==> config.mk <==
export PLATFORM = asap7
export DESIGN_NAME = multi_delay_timer_flat
export DESIGN_NICKNAME = d
export VERILOG_FILES = /design/src/rtl/multi_delay_timer_if.sv /design/src/rtl/multi_delay_timer.sv /design/src/flat_wrapper.sv
export SDC_FILE = /design/constraint.sdc
export NUM_CORES = 1
export LEC_CHECK = 0
export ABC_AREA = 1
export BUFFER_PORTS_ARGS = -buffer_cell BUFx2_ASAP7_75t_R
export CORE_MARGIN = 1
export CORE_UTILIZATION = 60
export CORNER = TC
export DETAILED_ROUTE_END_ITERATION = 8
export HOLD_SLACK_MARGIN = 5.0
export PLACE_DENSITY_LB_ADDON = 0.05
export SETUP_SLACK_MARGIN = 10.0
export SYNTH_ARGS = -nofsm -noshare
export SYNTH_HDL_FRONTEND = slang
export SYNTH_SLANG_ARGS = --single-unit
export TNS_END_PERCENT = 100
==> constraint.sdc <==
# times in ps, capacitances in fF
create_clock -name clk -period 510 [get_ports clk]
set_clock_uncertainty 20 [all_clocks]
set_input_delay 76.5 -clock clk [delete_from_list [all_inputs] [get_ports clk]]
set_output_delay 76.5 -clock clk [all_outputs]
set_load 5 [all_outputs]
==> src/rtl/multi_delay_timer_if.sv <==
// Bundle of per-channel start/cancel/delay requests and timer status flags.
// The master drives requests and the slave (the timer) drives status.
interface multi_delay_timer_if #(
  parameter int NUM_CH = 4,
  parameter int UNIT_W = 8
);
  logic [NUM_CH-1:0]        start;
  logic [NUM_CH-1:0]        cancel;
  logic [NUM_CH*UNIT_W-1:0] units;
  logic [NUM_CH-1:0]        enable;
  logic [NUM_CH-1:0]        busy;
  logic                     any_busy;
  logic [NUM_CH-1:0]        reject;
  logic [NUM_CH*UNIT_W-1:0] remaining;

  modport master (
    output start, cancel, units,
    input  enable, busy, any_busy, reject, remaining
  );

  modport slave (
    input  start, cancel, units,
    output enable, busy, any_busy, reject, remaining
  );
endinterface

==> src/rtl/multi_delay_timer.sv <==
// Bank of independent delay timers; each channel counts a captured number of
// "minutes" of TICKS_PER_UNIT clocks and pulses enable in its final cycle.
module multi_delay_timer #(
  parameter int NUM_CH         = 4,
  parameter int UNIT_W         = 8,
  parameter int TICKS_PER_UNIT = 12500000,
  parameter int EXCLUSIVE      = 0
) (
  input logic clk,
  input logic reset,
  multi_delay_timer_if.slave bus
);

  localparam int PW = (TICKS_PER_UNIT > 1) ? $clog2(TICKS_PER_UNIT) : 1;
  localparam logic [PW-1:0] PRE_MAX = PW'(TICKS_PER_UNIT - 1);

  localparam logic [0:0] IDLE = 1'b0;
  localparam logic [0:0] RUN  = 1'b1;

  logic [NUM_CH-1:0]        want;
  logic [NUM_CH-1:0]        grant;
  logic [NUM_CH-1:0]        busy_w;
  logic [NUM_CH-1:0]        enable_w;
  logic [NUM_CH-1:0]        reject_w;
  logic [NUM_CH*UNIT_W-1:0] remaining_w;

  // In exclusive mode nothing starts while any channel is busy (its enable
  // cycle included), and the lowest requesting index wins the arbitration.
  always_comb begin
    grant = want;
    if (EXCLUSIVE != 0) begin
      grant = (|busy_w) ? '0 : (want & (~want + NUM_CH'(1)));
    end
  end

  genvar i;
  generate
    for (i = 0; i < NUM_CH; i++) begin : g_ch
      logic [0:0]        state;
      logic [PW-1:0]     pres;
      logic [UNIT_W-1:0] cnt;
      logic              rej;
      logic [UNIT_W-1:0] unit_in;
      logic              wrap;
      logic              last;

      assign unit_in = bus.units[i*UNIT_W +: UNIT_W];
      assign want[i] = (state == IDLE) && bus.start[i] && !bus.cancel[i] &&
                       (unit_in != '0);
      assign wrap    = (pres == PRE_MAX);
      assign last    = (state == RUN) && wrap && (cnt == UNIT_W'(1));

      assign busy_w[i]                        = (state == RUN);
      assign enable_w[i]                      = last;
      assign reject_w[i]                      = rej;
      assign remaining_w[i*UNIT_W +: UNIT_W]  = cnt;

      // A refused start is any idle, uncancelled request that was not granted,
      // whether for a zero delay or for losing exclusive arbitration.
      always_ff @(posedge clk or posedge reset) begin
        if (reset) begin
          state <= IDLE;
          pres  <= '0;
          cnt   <= '0;
          rej   <= 1'b0;
        end else begin
          rej <= (state == IDLE) && bus.start[i] && !bus.cancel[i] && !grant[i];
          if (state == IDLE) begin
            if (grant[i]) begin
              state <= RUN;
              pres  <= '0;
              cnt   <= unit_in;
            end
          end else if (bus.cancel[i] || last) begin
            state <= IDLE;
            pres  <= '0;
            cnt   <= '0;
          end else if (wrap) begin
            pres <= '0;
            if (cnt != '0) cnt <= cnt - UNIT_W'(1);
          end else begin
            pres <= pres + PW'(1);
          end
        end
      end
    end
  endgenerate

  assign bus.busy      = busy_w;
  assign bus.any_busy  = |busy_w;
  assign bus.enable    = enable_w;
  assign bus.reject    = reject_w;
  assign bus.remaining = remaining_w;

endmodule

==> src/flat_wrapper.sv <==
// flat-port wrapper written by rule: the top's interface ports become plain ports
module multi_delay_timer_flat 
#(
  parameter int NUM_CH         = 4,
  parameter int UNIT_W         = 8,
  parameter int TICKS_PER_UNIT = 12500000,
  parameter int EXCLUSIVE      = 0
)
  (clk, reset, bus_start, bus_cancel, bus_units, bus_enable, bus_busy, bus_any_busy, bus_reject, bus_remaining);
  multi_delay_timer_if #(.NUM_CH(NUM_CH), .UNIT_W(UNIT_W)) bus_i ();
  input logic clk;
  input logic reset;
  input wire logic [$bits(bus_i.start)-1:0] bus_start;
  input wire logic [$bits(bus_i.cancel)-1:0] bus_cancel;
  input wire logic [$bits(bus_i.units)-1:0] bus_units;
  output wire logic [$bits(bus_i.enable)-1:0] bus_enable;
  output wire logic [$bits(bus_i.busy)-1:0] bus_busy;
  output wire logic [$bits(bus_i.any_busy)-1:0] bus_any_busy;
  output wire logic [$bits(bus_i.reject)-1:0] bus_reject;
  output wire logic [$bits(bus_i.remaining)-1:0] bus_remaining;
  assign bus_i.start = bus_start;
  assign bus_i.cancel = bus_cancel;
  assign bus_i.units = bus_units;
  assign bus_enable = bus_i.enable;
  assign bus_busy = bus_i.busy;
  assign bus_any_busy = bus_i.any_busy;
  assign bus_reject = bus_i.reject;
  assign bus_remaining = bus_i.remaining;
  multi_delay_timer #(.NUM_CH(NUM_CH), .UNIT_W(UNIT_W), .TICKS_PER_UNIT(TICKS_PER_UNIT), .EXCLUSIVE(EXCLUSIVE)) u_core (.clk(clk), .reset(reset), .bus(bus_i));
endmodule
==> run summary <==
Status -> finished, final reports clean
Commonest non-fill, non-tap cells in the layout -> NOR2x1 (192), INVx1 (161), NAND2x1 (156)
RSZ-0062 raised after global routing -> false
Final setup viols -> 0
# IOs -> 87
Average wire per standard cell -> 1.86 um
Worst setup SP type -> register
R2r setup slk -> 95 ps
Worst R2R End -> u_core.g_ch[2].cnt[2]
GRT overflow -> 0
Clk buf depth -> 2
Wire length on M4 -> 293 um
Drt total wl -> 2850 um
H-tree depth -> 4
Worst-Margin Slew -> 172 ps
Reg2reg path depth -> 8
Post-route cell area -> 167 um^2
Hpwl dp -> 2180 um
Pleak -> 114 nW
CTS Buf Count -> 17
Wl on M2 -> 1080 um
Rel. slew slack -> 46.4%
Setup_tns -> 0 ps
Worst hold start -> bus_units[23]
Ratio of cells with drive above 1 in the final layout -> 20.6%
Fin nets -> 1,446
Syn Area/Cell -> 0.125 um^2
Routability cong. -> 0.581
Multi-input logic area -> 86.8 um^2
DR iter-0 viols -> 200
Die area -> 314 um^2
Routed Antenna Nets -> 0
Peak supply drop -> 2.91 mV
Clk root buf -> BUFx4
Vias in the first global route -> 9,688
Cells after Synth -> 1,187
Sequential share of the synthesized area -> 34.7%
Hold path endpoint -> u_core.g_ch[2].cnt[7]
Fin crit share -> 92.5%
Max-Cap Viols -> 0
# port buffers -> 86
Hold Path Cell Cnt -> 4
Die Y -> 17.7 um
Most common cell after layout, fill and taps aside -> NOR2x1
FMAX -> 2120 MHz
First-pass GRT wire length -> 4660 um
Yosys warning total -> 1
Worst-Skew Late Latency -> 87 ps
Reg2reg start -> u_core.g_ch[2].state
CP required -> 414 ps
Post-CTS resize count -> 0
Crit path capture type -> output pin
Synth Register Bits -> 136
Final min period -> 472 ps
CTS tree -> done
Row count -> 57
DR vias/cell -> 6.87
Clock transition at path regs -> 17 ps
Starting Density -> 61.6%
Max-slew violations -> 0
DR WL M3 -> 1420 um
Core Box Area -> 241 um^2
# diodes -> 0
Register area -> 51.6 um^2
Post-synth cell types -> 35
Setup CP Type -> register to output pin
CP Max Fanout -> 11
Pwr Density -> 5650 nW/um^2
Number of remaining DRC errors -> 0
TritonCTS Sinks -> 136
Dpl cell area -> 162 um^2
Die width -> 17.7 um
Fill count -> 1,395
Endpoints failing hold -> 0
Arr. time, crit path -> 375 ps
GRT Total Usage -> 11.1%
Netlist area before placement -> 148 um^2
1st-pass router iterations -> 4
DR top layer -> M5
Via count -> 10,512
Area Growth Syn to Fin -> 12.8%
Largest net degree at the start of global routing -> 77
Hold Crit Class -> input pin to register
-- cell usage after synthesis --
cell type	count	area, um^2
AO21x1	39	3.41
AO32x1	8	0.933
AO22x1	5	0.656
INVx2	9	0.525
NAND2x2	7	1.02
BUFx3	5	0.437
NOR3x1	18	2.89
OAI21x1	74	8.63
NOR2x1	192	16.8
BUFx2	21	1.53
INVx1	162	7.09
OR2x2	5	0.437
AOI21x1	65	7.58
DFFASRHQNx1	136	51.6
AND3x2	1	0.102
AND4x1	15	1.53
AO31x2	1	0.233
OA21x2	17	1.74
OAI22x1	7	1.02
NOR2x2	8	1.17
XOR2x2	38	6.09
NAND3x1	18	2.89
OR3x1	20	1.75
TIEHIx1	1	0.0437
OR4x1	12	1.22
OR4x2	1	0.117
OR5x1	1	0.117
BUFx4f	3	0.350
NAND2x1	156	13.6
BUFx6f	1	0.146
AND2x2	79	6.91
AND5x1	3	0.350
NAND3x2	1	0.292
AOI211x1	2	0.350
AND3x1	56	4.90
-- logic make-up (layout without fill, tap and decap cells) --
logic type,after synthesis,count (layout),synth area share [%]
and+or+nand+nor,593,593,37.8
AOI/OAI and AO/OA,218,218,16.5
buffers and inverters,201,295,6.79
DFF,136,136,34.7
xor gates and xnor gates,38,38,4.11
other,1,136,0.0295
-- critical path, cell delays in order (launching register included) --
cell         delay, ps
DFFASRHQNx1        104
INVx2               43
NAND2x1             24
NOR2x1              13
AND5x1              40
AND4x1              33
BUFx2               30
-- stage by stage --
step / power [mW] / hold WS [ps] / worst slack [ps] / utilization (%) / cells
2_1_floorplan: 0.572 / 37.0 / 46.4 / - / 1322
3_3_place_gp: 0.631 / 39.3 / 101 / 67.3 / 1498
3_5_place_dp: 0.632 / 39.8 / 99.5 / 67.3 / 1498
4_1_cts: 0.950 / 8.30 / 37.4 / 69.5 / 1530
5_1_grt: 0.978 / 5.69 / 22.6 / 69.5 / 1530
6_report: 0.945 / 9.63 / 38.0 / 69.5 / 1530
-- sequential cells by signal, summed over array words and instances (netlist names) --
| signal | flops |
|---|---|
| u_core.g_ch.state | 4 |
| u_core.g_ch.pres | 96 |
| u_core.g_ch.cnt | 32 |
| u_core.g_ch.rej | 4 |
-- layout make-up --
type                    instances  share of cell area, %
multi-input cells             849                   51.8
flip-flops and latches        136                   30.8
inverters                     171                   4.57
repair buffers                 93                   4.21
tie cells                     136                   3.55
clock buffers                  23                   2.61
well taps                     114                   1.99
clock inverters                 8                  0.444
-- metal layers --
layer / vias up / global-route usage, %
M7: - / 0
M6: 0 / 0
M5: 0 / 2.09
M4: 53 / 3.68
M3: 590 / 22.5
M2: 5772 / 25.8
M1: 4097 / -
-- repair_timing --
action	in CTS	in global routing
endpoints found under the hold margin	19	0
hold buffers	1	0
setup buffers	0	0
-- how the worst max path moves through the flow --
stage                                     from               endpoint  depth (start not counted)
after floorplan                          reset  u_core.g_ch[0].cnt[0]                          1
after global placement    u_core.g_ch[2].state  u_core.g_ch[2].cnt[0]                          8
after detailed placement  u_core.g_ch[2].state  u_core.g_ch[2].cnt[2]                          8
after CTS                 u_core.g_ch[2].state          bus_enable[2]                          6
after global routing      u_core.g_ch[2].state          bus_enable[2]                          6
final                     u_core.g_ch[2].state          bus_enable[2]                          6
-- report_power, final --
group	internal, mW	switching [mW]	leakage [nW]
Sequential	0.244	0.0431	20.5
Combinational	0.128	0.213	86.6
Clock	0.183	0.135	7.32
Total	0.554	0.391	114
(Power assumes the default switching activity.)
